==> src/rtl/store_unit_pkg.sv <==
// Shared definitions for the store path: default widths and the store FSM encoding.
package store_unit_pkg;

  localparam int unsigned STORE_BITS      = 8;
  localparam int unsigned STORE_ADDR_BITS = 8;
  localparam int unsigned STORE_DEPTH     = 2;
  localparam int unsigned STORE_TIMEOUT   = 16;

  typedef enum logic [0:0] {
    STORE_IDLE  = 1'b0,
    STORE_WRITE = 1'b1
  } store_state_e;

endpackage

==> src/rtl/store_fifo.sv <==
// Store buffer: DEPTH entries of {addr, data}. Entries are also exposed in age order
// (index 0 = head / oldest) so the lookup can pick the youngest match.
module store_fifo #(
  parameter int unsigned BITS      = 8,
  parameter int unsigned ADDR_BITS = 8,
  parameter int unsigned DEPTH     = 2
) (
  input  logic                         clk,
  input  logic                         reset,
  input  logic                         push_i,
  input  logic [ADDR_BITS-1:0]         push_addr_i,
  input  logic [BITS-1:0]              push_data_i,
  input  logic                         pop_i,
  output logic                         full_o,
  output logic                         empty_o,
  output logic [$clog2(DEPTH+1)-1:0]   count_o,
  output logic [ADDR_BITS-1:0]         head_addr_o,
  output logic [BITS-1:0]              head_data_o,
  output logic [DEPTH-1:0]             entry_valid_o,
  output logic [DEPTH*ADDR_BITS-1:0]   entry_addr_o,
  output logic [DEPTH*BITS-1:0]        entry_data_o
);

  localparam int unsigned PtrW = $clog2(DEPTH);
  localparam int unsigned CntW = $clog2(DEPTH + 1);

  logic [ADDR_BITS-1:0] addr_q [DEPTH];
  logic [BITS-1:0]      data_q [DEPTH];
  logic [PtrW-1:0]      wr_ptr_q, rd_ptr_q;
  logic [CntW-1:0]      count_q, count_d;

  // Occupancy: unchanged on simultaneous push and pop.
  always_comb begin
    count_d = count_q;
    if (push_i && !pop_i) begin
      count_d = count_q + 1'b1;
    end else if (!push_i && pop_i) begin
      count_d = count_q - 1'b1;
    end
  end

  // Pointers wrap naturally since DEPTH is a power of two.
  always_ff @(posedge clk) begin
    if (reset) begin
      wr_ptr_q <= '0;
      rd_ptr_q <= '0;
      count_q  <= '0;
    end else begin
      if (push_i) wr_ptr_q <= wr_ptr_q + 1'b1;
      if (pop_i)  rd_ptr_q <= rd_ptr_q + 1'b1;
      count_q <= count_d;
    end
  end

  // Entry storage; contents need no reset since validity comes from count_q.
  always_ff @(posedge clk) begin
    if (push_i) begin
      addr_q[wr_ptr_q] <= push_addr_i;
      data_q[wr_ptr_q] <= push_data_i;
    end
  end

  // Age-ordered read-out for the forwarding lookup.
  always_comb begin
    entry_valid_o = '0;
    entry_addr_o  = '0;
    entry_data_o  = '0;
    for (int i = 0; i < DEPTH; i++) begin
      entry_valid_o[i]                        = (CntW'(i) < count_q);
      entry_addr_o[i*ADDR_BITS +: ADDR_BITS] = addr_q[rd_ptr_q + PtrW'(i)];
      entry_data_o[i*BITS +: BITS]           = data_q[rd_ptr_q + PtrW'(i)];
    end
  end

  assign full_o      = (count_q == CntW'(DEPTH));
  assign empty_o     = (count_q == '0);
  assign count_o     = count_q;
  assign head_addr_o = addr_q[rd_ptr_q];
  assign head_data_o = data_q[rd_ptr_q];

endmodule

==> src/rtl/store_unit.sv <==
// Store unit: buffers core stores, drains them to the data RAM one at a time with an
// ack timeout, and forwards the youngest buffered value to the fetcher's read path.
module store_unit
  import store_unit_pkg::*;
#(
  parameter int unsigned BITS      = STORE_BITS,
  parameter int unsigned ADDR_BITS = STORE_ADDR_BITS,
  parameter int unsigned DEPTH     = STORE_DEPTH,
  parameter int unsigned TIMEOUT   = STORE_TIMEOUT
) (
  input  logic                 clk,
  input  logic                 reset,
  input  logic                 req_valid_i,
  output logic                 req_ready_o,
  input  logic [ADDR_BITS-1:0] req_addr_i,
  input  logic [BITS-1:0]      req_data_i,
  output logic                 mem_we_o,
  output logic [ADDR_BITS-1:0] mem_addr_o,
  output logic [BITS-1:0]      mem_wdata_o,
  input  logic                 mem_ack_i,
  input  logic [ADDR_BITS-1:0] lookup_addr_i,
  output logic                 lookup_hit_o,
  output logic [BITS-1:0]      lookup_data_o,
  output logic                 done_o,
  output logic                 busy_o,
  output logic                 err_o
);

  localparam int unsigned CntW = $clog2(DEPTH + 1);
  localparam int unsigned TW   = $clog2(TIMEOUT + 1);

  store_state_e         state_q;
  logic [TW-1:0]        tmo_q;
  logic                 done_q, err_q;

  logic                 fifo_full, fifo_empty;
  logic [CntW-1:0]      fifo_count;
  logic [ADDR_BITS-1:0] head_addr;
  logic [BITS-1:0]      head_data;
  logic [DEPTH-1:0]     entry_valid;
  logic [DEPTH*ADDR_BITS-1:0] entry_addr;
  logic [DEPTH*BITS-1:0]      entry_data;

  logic writing, push, ack, timeout, pop;

  // No bypass: a full buffer refuses even when the head pops this cycle.
  assign req_ready_o = !reset && !fifo_full;
  assign push        = req_valid_i && req_ready_o;
  assign writing     = (state_q == STORE_WRITE);
  assign ack         = writing && mem_ack_i;
  // An ack in the last allowed cycle wins over the timeout.
  assign timeout     = writing && !mem_ack_i && (tmo_q == TW'(TIMEOUT - 1));
  assign pop         = ack || timeout;

  store_fifo #(
    .BITS      (BITS),
    .ADDR_BITS (ADDR_BITS),
    .DEPTH     (DEPTH)
  ) u_fifo (
    .clk           (clk),
    .reset         (reset),
    .push_i        (push),
    .push_addr_i   (req_addr_i),
    .push_data_i   (req_data_i),
    .pop_i         (pop),
    .full_o        (fifo_full),
    .empty_o       (fifo_empty),
    .count_o       (fifo_count),
    .head_addr_o   (head_addr),
    .head_data_o   (head_data),
    .entry_valid_o (entry_valid),
    .entry_addr_o  (entry_addr),
    .entry_data_o  (entry_data)
  );

  // Drain FSM with per-entry timeout counter and registered done/err flags.
  always_ff @(posedge clk) begin
    if (reset) begin
      state_q <= STORE_IDLE;
      tmo_q   <= '0;
      done_q  <= 1'b0;
      err_q   <= 1'b0;
    end else begin
      done_q <= ack;
      if (timeout) err_q <= 1'b1;
      unique case (state_q)
        STORE_IDLE: begin
          tmo_q <= '0;
          if (!fifo_empty) state_q <= STORE_WRITE;
        end
        STORE_WRITE: begin
          if (pop) begin
            tmo_q <= '0;
            // Keep writing if anything remains after the pop, counting a same-edge push.
            if (!push && (fifo_count == CntW'(1))) state_q <= STORE_IDLE;
          end else begin
            tmo_q <= tmo_q + 1'b1;
          end
        end
        default: state_q <= STORE_IDLE;
      endcase
    end
  end

  // Forwarding lookup: scan oldest to youngest so the youngest match is kept.
  always_comb begin
    lookup_hit_o  = 1'b0;
    lookup_data_o = '0;
    for (int i = 0; i < DEPTH; i++) begin
      if (entry_valid[i] && (entry_addr[i*ADDR_BITS +: ADDR_BITS] == lookup_addr_i)) begin
        lookup_hit_o  = 1'b1;
        lookup_data_o = entry_data[i*BITS +: BITS];
      end
    end
  end

  assign mem_we_o    = writing;
  assign mem_addr_o  = writing ? head_addr : '0;
  assign mem_wdata_o = writing ? head_data : '0;
  assign done_o      = done_q;
  assign err_o       = err_q;
  assign busy_o      = (fifo_count != '0) || writing;

endmodule
==> config.mk <==
export PLATFORM = asap7
export DESIGN_NAME = store_unit
export DESIGN_NICKNAME = d
export VERILOG_FILES = /design/src/rtl/store_unit_pkg.sv /design/src/rtl/store_fifo.sv /design/src/rtl/store_unit.sv
export SDC_FILE = /design/constraint.sdc
export NUM_CORES = 1
export LEC_CHECK = 0
export BUFFER_PORTS_ARGS = -buffer_cell BUFx2_ASAP7_75t_R
export CORE_MARGIN = 2
export CORE_UTILIZATION = 43
export CORNER = BC
export CTS_CLUSTER_SIZE = 20
export DETAILED_ROUTE_END_ITERATION = 16
export PLACE_DENSITY = 0.66
export SYNTH_ARGS = -nofsm -noshare
export SYNTH_HDL_FRONTEND = slang
export SYNTH_SLANG_ARGS = --single-unit
==> constraint.sdc <==
# times in ps, capacitances in fF
create_clock -name clk -period 290 [get_ports clk]
set_input_delay 43.5 -clock clk [delete_from_list [all_inputs] [get_ports clk]]
set_output_delay 43.5 -clock clk [all_outputs]
set_load 0.5 [all_outputs]
==> flow_metrics.tcl, run 1 <==
set metrics [dict create \
    clock-sinks 45 \
    worst_slew_pin_slew_ps 87.0 \
    worstSetupPathType "reg -> out" \
    wl_per_cell_um 1.84 \
    die_x_um 13.2 \
    intPower_w 0.000697 \
    ys_ff_latch 45 \
    fin_cells 407 \
    rrSetupSlack_ps 79 \
    grt_pass1_wl_mm 1.21 \
    slowest_stage "DFFHQNx2" \
    setup_ws_ps -42.6 \
    die_y_um 13.2 \
    die_area_sq_um 173 \
    hold_buffers 0 \
    crit_path_max_incr_delay_ps 58 \
    synth_nets 311 \
    dp_hpwl_um 585 \
    cts_buffers 5 \
    syn_area_sq_um 36.2 \
    min_path_type "in -> reg" \
    num_rows 33 \
    synth_flop_cell "DFFHQNx1" \
    grt_max_degree 34 \
    vias 2549 \
    min-delay-start "reset" \
    cp_cell_sequence "BUFx6f -> AND2x4 -> AO21x1 -> XNOR2x2 -> OR4x1 -> OR3x1 -> OA31x2 -> OAI22x1 -> BUFx3" \
    violations "negative setup slack" \
    fin_crit_sh_pct 115 \
    drt-total-wl_um 747 \
    arrival_ps 289 \
    grt_overflow 0 \
    timing.final.hold_violations 0 \
    place.port_buffers 57 \
    ctsHtreeMaxLevel 2 \
    ir_worst_vdd_v 0.00565 \
    setup_violations 8 \
    clk_latency_ps 42 \
    whs_endpoint "err_o" \
    core_area_sq_um 80.8 \
    rsz0062_at_grt "true" \
    crit_path_start_kind "flip-flop" \
    reg2regPathDepth 7 \
    syn_avg_cell_area_sq_um 0.128 \
    syn_inst 283 \
    ys_types 33 \
    hold_path_depth 2 \
    crit_path_end_kind "output pin" \
    async_reset_ff_share_pct 0 \
    placed_cells_incl_taps 396 \
    cts_buffer_depth 2 \
    maxSlewHeadroom_pct 72.8 \
    clk_pin_slew_ps 31 \
    start_util_pct 44.8 \
    diodes 0 \
    netSwitchingFraction_pct 34.3 \
    track_usage_pct 5.25 \
    max_cap_violations 0 \
    rr_endpoint "u_fifo.count_o[1]" \
    run_status "finished with violations" \
    fin_crit_ps 333 \
    dr.pass1.iters 4 \
    area_growth_pct 17.9 \
    switching_power_w 0.000363 \
    first_iter_violations 58 \
    ys_seq_area_share_pct 36.3 \
    fill_cells 498 \
    p_leak_nw 26.5 \
    crit_path_max_fanout 8 \
    clkPwrFrac_pct 12.3 \
    tns_ps -331 \
    seq_power_share_pct 43.0 \
    first_global_vias 2398 \
    drive_above_1_share_pct 39.0 \
    ant_nets 0 \
    yosysWarnings 1 \
    avgViaCountPerCell 6.26 \
    cts_tree "built" \
    drc_errors 0 \
    gp_congestion 0.567 \
    finalMaxSlewViolations 0 \
    power_frac_comb_pct 44.7 \
    fmax_mhz 3010 \
    fin_skew_ps 4.32 \
    reg2reg_from "tmo_q[0]" \
    cp.required_ps 247 \
    ioPinCount 58 \
    fin_nets 368 \
    powerDensity_mw_per_mm2 24800 \
    root_buffer "BUFx2" \
]
[worst max path at each step]
stage                          startpoint               end  slack, ps
after global placement    u_fifo.rd_ptr_q  lookup_data_o[0]         -1
final                     u_fifo.rd_ptr_q  lookup_data_o[2]        -43
after CTS                 u_fifo.rd_ptr_q  lookup_data_o[7]        -43
after floorplan           u_fifo.rd_ptr_q  lookup_data_o[0]         34
after detailed placement  u_fifo.rd_ptr_q  lookup_data_o[7]         -6
after global routing      u_fifo.rd_ptr_q  lookup_data_o[2]        -53
[power groups by stage]
stage | clock network (W) | logic (W) | registers [W]
floorplan | 0 | 0.000408 | 0.000449
CTS | 0.000132 | 0.000470 | 0.000456
detailed placement | 0 | 0.000463 | 0.000464
finish | 0.000130 | 0.000474 | 0.000456
global placement | 0 | 0.000461 | 0.000465
global route | 0.000138 | 0.000498 | 0.000463
[synthesized netlist by cell type, drive strengths merged, types with 5 or more instances]
master | count | area [sq um]
OA211 | 9 | 1.05
OR4 | 5 | 0.510
DFFHQN | 45 | 13.1
XNOR2 | 10 | 1.62
AOI21 | 5 | 0.583
AND3 | 9 | 0.787
INV | 21 | 0.977
AO21 | 48 | 4.20
AND2 | 24 | 2.10
NAND2 | 12 | 1.05
OA21 | 5 | 0.510
OAI22 | 9 | 1.31
NOR2 | 43 | 3.76
BUF | 17 | 1.60
[cells by family after synthesis]
kind of cell / after synthesis / synth area share [%]
xor+xnor: 14 / 6.25
compound gates: 84 / 25.1
buf+inv: 38 / 7.13
simple gates: 102 / 25.3
flops: 45 / 36.3
[routing by layer]
metal / vias to the layer above / wire length, um / global-route usage (%)
M1: 1066 / - / -
M2: 1320 / 317 / 12.1
M3: 123 / 318 / 9.06
M4: 40 / 70 / 2.43
M5: 0 / 41 / 2.23
M6: 0 / 0 / 0
M7: - / 0 / 0
[flip-flops by register name, summed over array words and instances (netlist names), named ones only]
register and flops:
done_o 1, u_fifo.wr_ptr_q 1, u_fifo.count_o 2, u_fifo.data_q 16, u_fifo.addr_q 16, tmo_q 5
mem_we_o 1, err_o 1, u_fifo.rd_ptr_q 1
[repair_timing]
item                       CTS  global route
setup buffers                1             2
setup endpoints to repair    9             9
resized for setup           13             1
pin swaps                   10             3
[through the flow]
step | utilization, % | hold WS (ps) | total power (W) | instance area (sq um) | setup slack [ps]
after detailed placement | 51.1 | 36.6 | 0.000927 | 41.3 | -5.67
after CTS | 52.5 | 5.62 | 0.00106 | 42.4 | -43.2
after global placement | 51.1 | 35.9 | 0.000926 | 41.3 | -1.37
after floorplan | - | 35.0 | 0.000857 | 36.2 | 33.7
final | 52.8 | 5.84 | 0.00106 | 42.7 | -42.6
after global routing | 52.8 | 4.19 | 0.00110 | 42.7 | -53.4
[critical path: cells and delay by family, from the launching register on]
kind	cells	cell delay (ps)
AOI/OAI and AO/OA	3	66
xor gates and xnor gates	1	20
buffers and inverters	2	35
DFF	1	58
and+or+nand+nor	3	67
[layout by cell type (no fill, tap or decap), types with 5 or more instances in the layout]
cell type,Yosys,final
AO21x1,48,48
OA21x2,5,5
AND3x1,9,9
OAI22x1,9,9
NAND2x1,12,12
AND2x2,24,22
NOR2x1,43,43
AOI21x1,5,5
BUFx2,12,54
DFFHQNx1,45,44
OR4x1,5,5
XNOR2x2,9,9
BUFx3,2,15
OA211x2,9,9
INVx1,19,19
[layout make-up]
cell class | instances | area [sq um] | share of cell area (%)
flip-flops and latches | 45 | 13.1 | 30.8
clock buffers | 6 | 0.598 | 1.40
inverters | 21 | 0.977 | 2.29
clock inverters | 2 | 0.146 | 0.342
repair buffers | 67 | 5.29 | 12.4
well taps | 66 | 1.92 | 4.51
multi-input cells | 200 | 20.6 | 48.3
No activity file was read; power rests on OpenSTA's default activity.
==> inputs of run 2 (changes only) <==
- PLACE_DENSITY: 0.66 -> 0.69
- clock period: 290 -> 306 ps (I/O delays scaled with it)
==> run 2 against run 1 <==
  * The flow still finishes with violations (negative setup slack)
  * Global-route usage shrank 0.13 points
  * Combinational power shrank 7.2%
  * Setup slack gained 9.3 ps
  * Sequential power shrank 4%
  * Power shrank 5.8%
  * Largest power group unchanged
  * Core utilization grew 0.29 points
  * Clock power shrank 8%
  * Cell count shrank 0.49%
  * Non-clock buffer count shrank 2
  * Final area grew 0.55%
  * Clock skew is essentially flat
==> flow_metrics.tcl, run 2 (synthesized netlist as in run 1, its figures left out) <==
set metrics [dict create \
    run_status "finished with violations" \
    violations "negative setup slack" \
    drc_errors 0 \
    cp.required_ps 260 \
    worst_slew_pin_slew_ps 80.5 \
    max_cap_violations 0 \
    placed_cells_incl_taps 394 \
    powerDensity_mw_per_mm2 23300 \
    ant_nets 0 \
    cts_buffer_depth 2 \
    grt.m2_usage_pct 10.9 \
    place_ws_ps 9.08 \
    wl_per_cell_um 1.80 \
    mostFrequentLayoutCells "54 x BUFx2, 48 x AO21x1, 44 x DFFHQNx1, 43 x NOR2x1, 22 x AND2x2" \
    die_area_sq_um 173 \
    mostFrequentLayoutCell "BUFx2" \
    worstSetupPathType "reg -> out" \
    arrival_ps 293 \
    vias 2488 \
    rsz0062_at_grt "true" \
    track_usage_pct 5.12 \
    rrSetupSlack_ps 94 \
    fin_skew_ps 4.28 \
    avgViaCountPerCell 6.14 \
    first_global_vias 2452 \
    clock-sinks 45 \
    grt_overflow 0 \
    num_rows 33 \
    grt_max_degree 34 \
    use_m3_pct 9.57 \
    area_growth_pct 18.6 \
    fin_nets 366 \
    timing.final.hold_violations 0 \
    ir_worst_vdd_v 0.00438 \
    cts_buffers 5 \
    fin_crit_ps 339 \
    min_path_type "in -> reg" \
    gp_congestion 0.586 \
    start_util_pct 44.8 \
    setup_violations 8 \
    clk_pin_slew_ps 37 \
    diodes 0 \
    crit_path_max_fanout 8 \
    cts_tree "built" \
    core_area_sq_um 80.8 \
    hold_buffers 0 \
    fin_crit_sh_pct 111 \
    setup_ws_ps -33.4 \
    finish.instance_area_sq_um 42.9 \
    die_x_um 13.2 \
    place_area_sq_um 41.2 \
    fmax_mhz 2950 \
    drive_above_1_share_pct 38.6 \
    clk_latency_ps 43 \
    crit_path_end_kind "output pin" \
    maxSlewHeadroom_pct 74.8 \
    p_leak_nw 26.4 \
    grt_busiest_layer "M2" \
    dp_hpwl_um 576 \
    fin_cells 405 \
    place.port_buffers 57 \
    ctsHtreeMaxLevel 2 \
    ioPinCount 58 \
    hold_path_depth 2 \
    grt_pass1_wl_mm 1.17 \
    reg2regPathDepth 7 \
    die_y_um 13.2 \
    drt-total-wl_um 727 \
    reg_top3 "u_fifo.addr_q x16, u_fifo.data_q x16, tmo_q x5" \
    grt_use_m4_pct 2.02 \
    crit_path_start_kind "flip-flop" \
    timing.hold.ws_ps 7.56 \
    first_iter_violations 38 \
    dr.pass1.iters 4 \
    finalMaxSlewViolations 0 \
    root_buffer "BUFx2" \
]
-- run 2: cell count changes in the layout (fill, tap and decap cells not counted) --
cell and delta:
BUFx3 -2, CKINVDCx5p33 +2, INVx3 -2, BUFx12 -1, BUFx4f -1, BUFx6f +1, INVx6 +1
-- run 2: path summary, 6_finish.rpt --
| kind | start | to |
|---|---|---|
| max | u_fifo.rd_ptr_q | lookup_data_o[4] |
| min reg2reg | err_o | err_o |
| max reg2reg | tmo_q[0] | u_fifo.count_o[1] |
| min | reset | err_o |
-- run 2: layer usage --
layer | vias up | wire, um | part of all wire [%]
M2 | 1256 | 291 | 40
M6 | 0 | 0 | 0
M5 | 0 | 49 | 6.7
M7 | - | 0 | 0
M4 | 43 | 60 | 8.3
M1 | 1061 | - | -
M3 | 128 | 327 | 45
-- run 2: power by group --
part           internal [W]  switching (W)
registers          0.000346      0.0000920
clock network     0.0000332      0.0000868
logic              0.000263       0.000177
-- run 2: worst max-delay path, cell delays in order, from the launching register on --
cell      delay [ps]
DFFHQNx2          59
BUFx6f            20
AND2x4            14
AO21x1            17
XNOR2x2           20
OR4x1             31
OR3x1             22
OA31x2            34
OAI22x1           13
BUFx3             15
-- run 2: layout make-up --
| cell class | instances | area (sq um) |
|---|---|---|
| Sequential cell | 45 | 13.1 |
| Fill cell | 470 | 37.9 |
| Inverter | 21 | 0.977 |
| Multi-Input combinational cell | 200 | 20.6 |
| Timing Repair Buffer | 65 | 5.15 |
| Clock inverter | 3 | 0.758 |
| Tap cell | 66 | 1.92 |
| Clock buffer | 5 | 0.365 |
-- run 2: through the flow --
step                utilization, %  total power [W]  setup TNS [ps]
floorplan                        -         0.000812               0
CTS                           52.9         0.000997            -257
global placement              51.0         0.000870               0
global route                  53.1          0.00103            -331
detailed placement            51.0         0.000873               0
finish                        53.1         0.000998            -258
-- run 2: repair_timing --
action                     4_1_cts  5_1_grt
gates resized for setup         12        1
setup buffers                    2        1
pin swaps                       10        2
setup endpoints to repair        8        8
==> inputs of run 3 (changes only) <==
- RECOVER_POWER: not set -> 25
==> run 3 against run 2 <==
  * The run still ends with negative setup slack unresolved
  * Largest power group unchanged
  * Clock skew hardly changed
  * Non-clock buffer count stayed put
  * Sequential power hardly changed
==> flow_metrics.tcl, run 3 (synthesized netlist as in run 1, its figures left out) <==
set metrics [dict create \
    ioPinCount 58 \
    fin_skew_ps 4.28 \
    drive_above_1_share_pct 38.6 \
    powerDensity_mw_per_mm2 23300 \
    start_util_pct 44.8 \
    min-delay-start "reset" \
    ir_worst_vdd_v 0.00438 \
    setup_ws_ps -33.4 \
    dr.pass1.iters 4 \
    grt_pass1_wl_mm 1.17 \
    max_cap_violations 0 \
    maxSlewHeadroom_pct 65.0 \
    fin_nets 366 \
    mostFrequentLayoutCell "BUFx2" \
    track_usage_pct 5.12 \
    switching_power_w 0.000356 \
    fmax_mhz 2950 \
    hold_buffers 0 \
    p_leak_nw 26.3 \
    gp_congestion 0.586 \
    crit_path_start_kind "flip-flop" \
    worst_slew_pin_slew_ps 112 \
    post-route-util_pct 53.0 \
    clk_pin_slew_ps 37 \
    cp-startpoint "u_fifo.rd_ptr_q" \
    ctsHtreeMaxLevel 2 \
    diodes 0 \
    reg2reg_from "tmo_q[0]" \
    die_y_um 13.2 \
    drc_errors 0 \
    ant_nets 0 \
    finalMaxSlewViolations 0 \
    num_rows 33 \
    grt_max_degree 34 \
    die_area_sq_um 173 \
    crit_path_end_kind "output pin" \
    cts_buffers 5 \
    violations "negative setup slack" \
    area_growth_pct 18.5 \
    place.port_buffers 57 \
    timing.hold.ws_ps 7.56 \
    clock-sinks 45 \
    clk_latency_ps 43 \
    seq_power_share_pct 43.9 \
    crit_path_max_incr_delay_ps 59 \
    arrival_ps 293 \
    wl_m3_um 327 \
    mostFrequentLayoutCells "56 x BUFx2, 48 x AO21x1, 44 x DFFHQNx1, 43 x NOR2x1, 22 x AND2x2" \
    reg_top3 "u_fifo.addr_q x16, u_fifo.data_q x16, tmo_q x5" \
    cp.required_ps 260 \
    power_w 0.000998 \
    intPower_w 0.000642 \
    fin_crit_sh_pct 111 \
    drt-total-wl_um 727 \
    slowest_stage "DFFHQNx2" \
    run_status "finished with violations" \
    cts_buffer_depth 2 \
    setup_violations 8 \
    fin_crit_ps 339 \
    wl_per_cell_um 1.80 \
    timing.final.hold_violations 0 \
    wl_m4_um 60 \
    grt_overflow 0 \
    rsz0062_at_grt "true" \
    power_frac_comb_pct 44.1 \
    fin_cells 405 \
    first_iter_violations 38 \
    dp_hpwl_um 576 \
    min_path_type "in -> reg" \
    vias 2486 \
    avgViaCountPerCell 6.14 \
    cp_cell_sequence "BUFx6f -> AND2x4 -> AO21x1 -> XNOR2x2 -> OR4x1 -> OR3x1 -> OA31x2 -> OAI22x1 -> BUFx3" \
    netSwitchingFraction_pct 35.7 \
    worstSetupPathType "reg -> out" \
    root_buffer "BUFx2" \
    first_global_vias 2452 \
    core_area_sq_um 80.8 \
    clkPwrFrac_pct 12.0 \
    die_x_um 13.2 \
    crit_path_max_fanout 8 \
    placed_cells_incl_taps 394 \
    wl_m2_um 290 \
    cts_tree "built" \
    place_ws_ps 9.08 \
]
-- run 3: timing repair --
action,in CTS,in global routing
resized for setup,12,1
setup buffers,2,1
endpoints found under the setup margin,8,8
pin swaps,10,2
-- run 3: metrics by stage --
stage	cell area [sq um]	TNS (ps)
floorplan	36.2	0
global placement	41.2	0
detailed placement	41.2	0
CTS	42.7	-257
global route	42.9	-331
finish	42.9	-258
-- run 3: power by group through the flow --
| stage | clock network (W) | registers [W] | logic, W |
|---|---|---|---|
| floorplan | 0 | 0.000425 | 0.000387 |
| global placement | 0 | 0.000446 | 0.000424 |
| detailed placement | 0 | 0.000446 | 0.000427 |
| CTS | 0.000123 | 0.000438 | 0.000436 |
| global route | 0.000129 | 0.000445 | 0.000461 |
| finish | 0.000120 | 0.000438 | 0.000440 |
-- run 3: final cells by class --
class                      instances  area (sq um)
tap                               66          1.92
sequential                        45          13.1
clock buffer                       5         0.365
inverter                          21         0.977
multi-input combinational        200          20.6
fill                             471          38.0
timing repair buffer              65          5.12
clock inverter                     3         0.758
-- run 3: final timing paths --
kind,endpoint,slack (ps),cells after the start
worst max-delay path,lookup_data_o[4],-33,9
worst min register to register,err_o,38,1
worst max register to register,u_fifo.count_o[1],94,7
worst min-delay path,err_o,8,2
-- run 3: metal layers --
| layer | vias up | GRT usage [%] | part of all wire, % |
|---|---|---|---|
| M5 | 0 | 2.65 | 6.7 |
| M6 | 0 | 0 | 0 |
| M2 | 1254 | 10.9 | 40 |
| M4 | 43 | 2.02 | 8.3 |
| M7 | - | 0 | 0 |
| M1 | 1061 | - | - |
| M3 | 128 | 9.57 | 45 |
-- run 3: critical path, delay by kind of cell (launching register included) --
| family | cells | cell delay [ps] |
|---|---|---|
| and+or+nand+nor | 3 | 67 |
| DFF | 1 | 59 |
| xor gates and xnor gates | 1 | 20 |
| buffers and inverters | 2 | 34 |
| AOI/OAI and AO/OA | 3 | 64 |
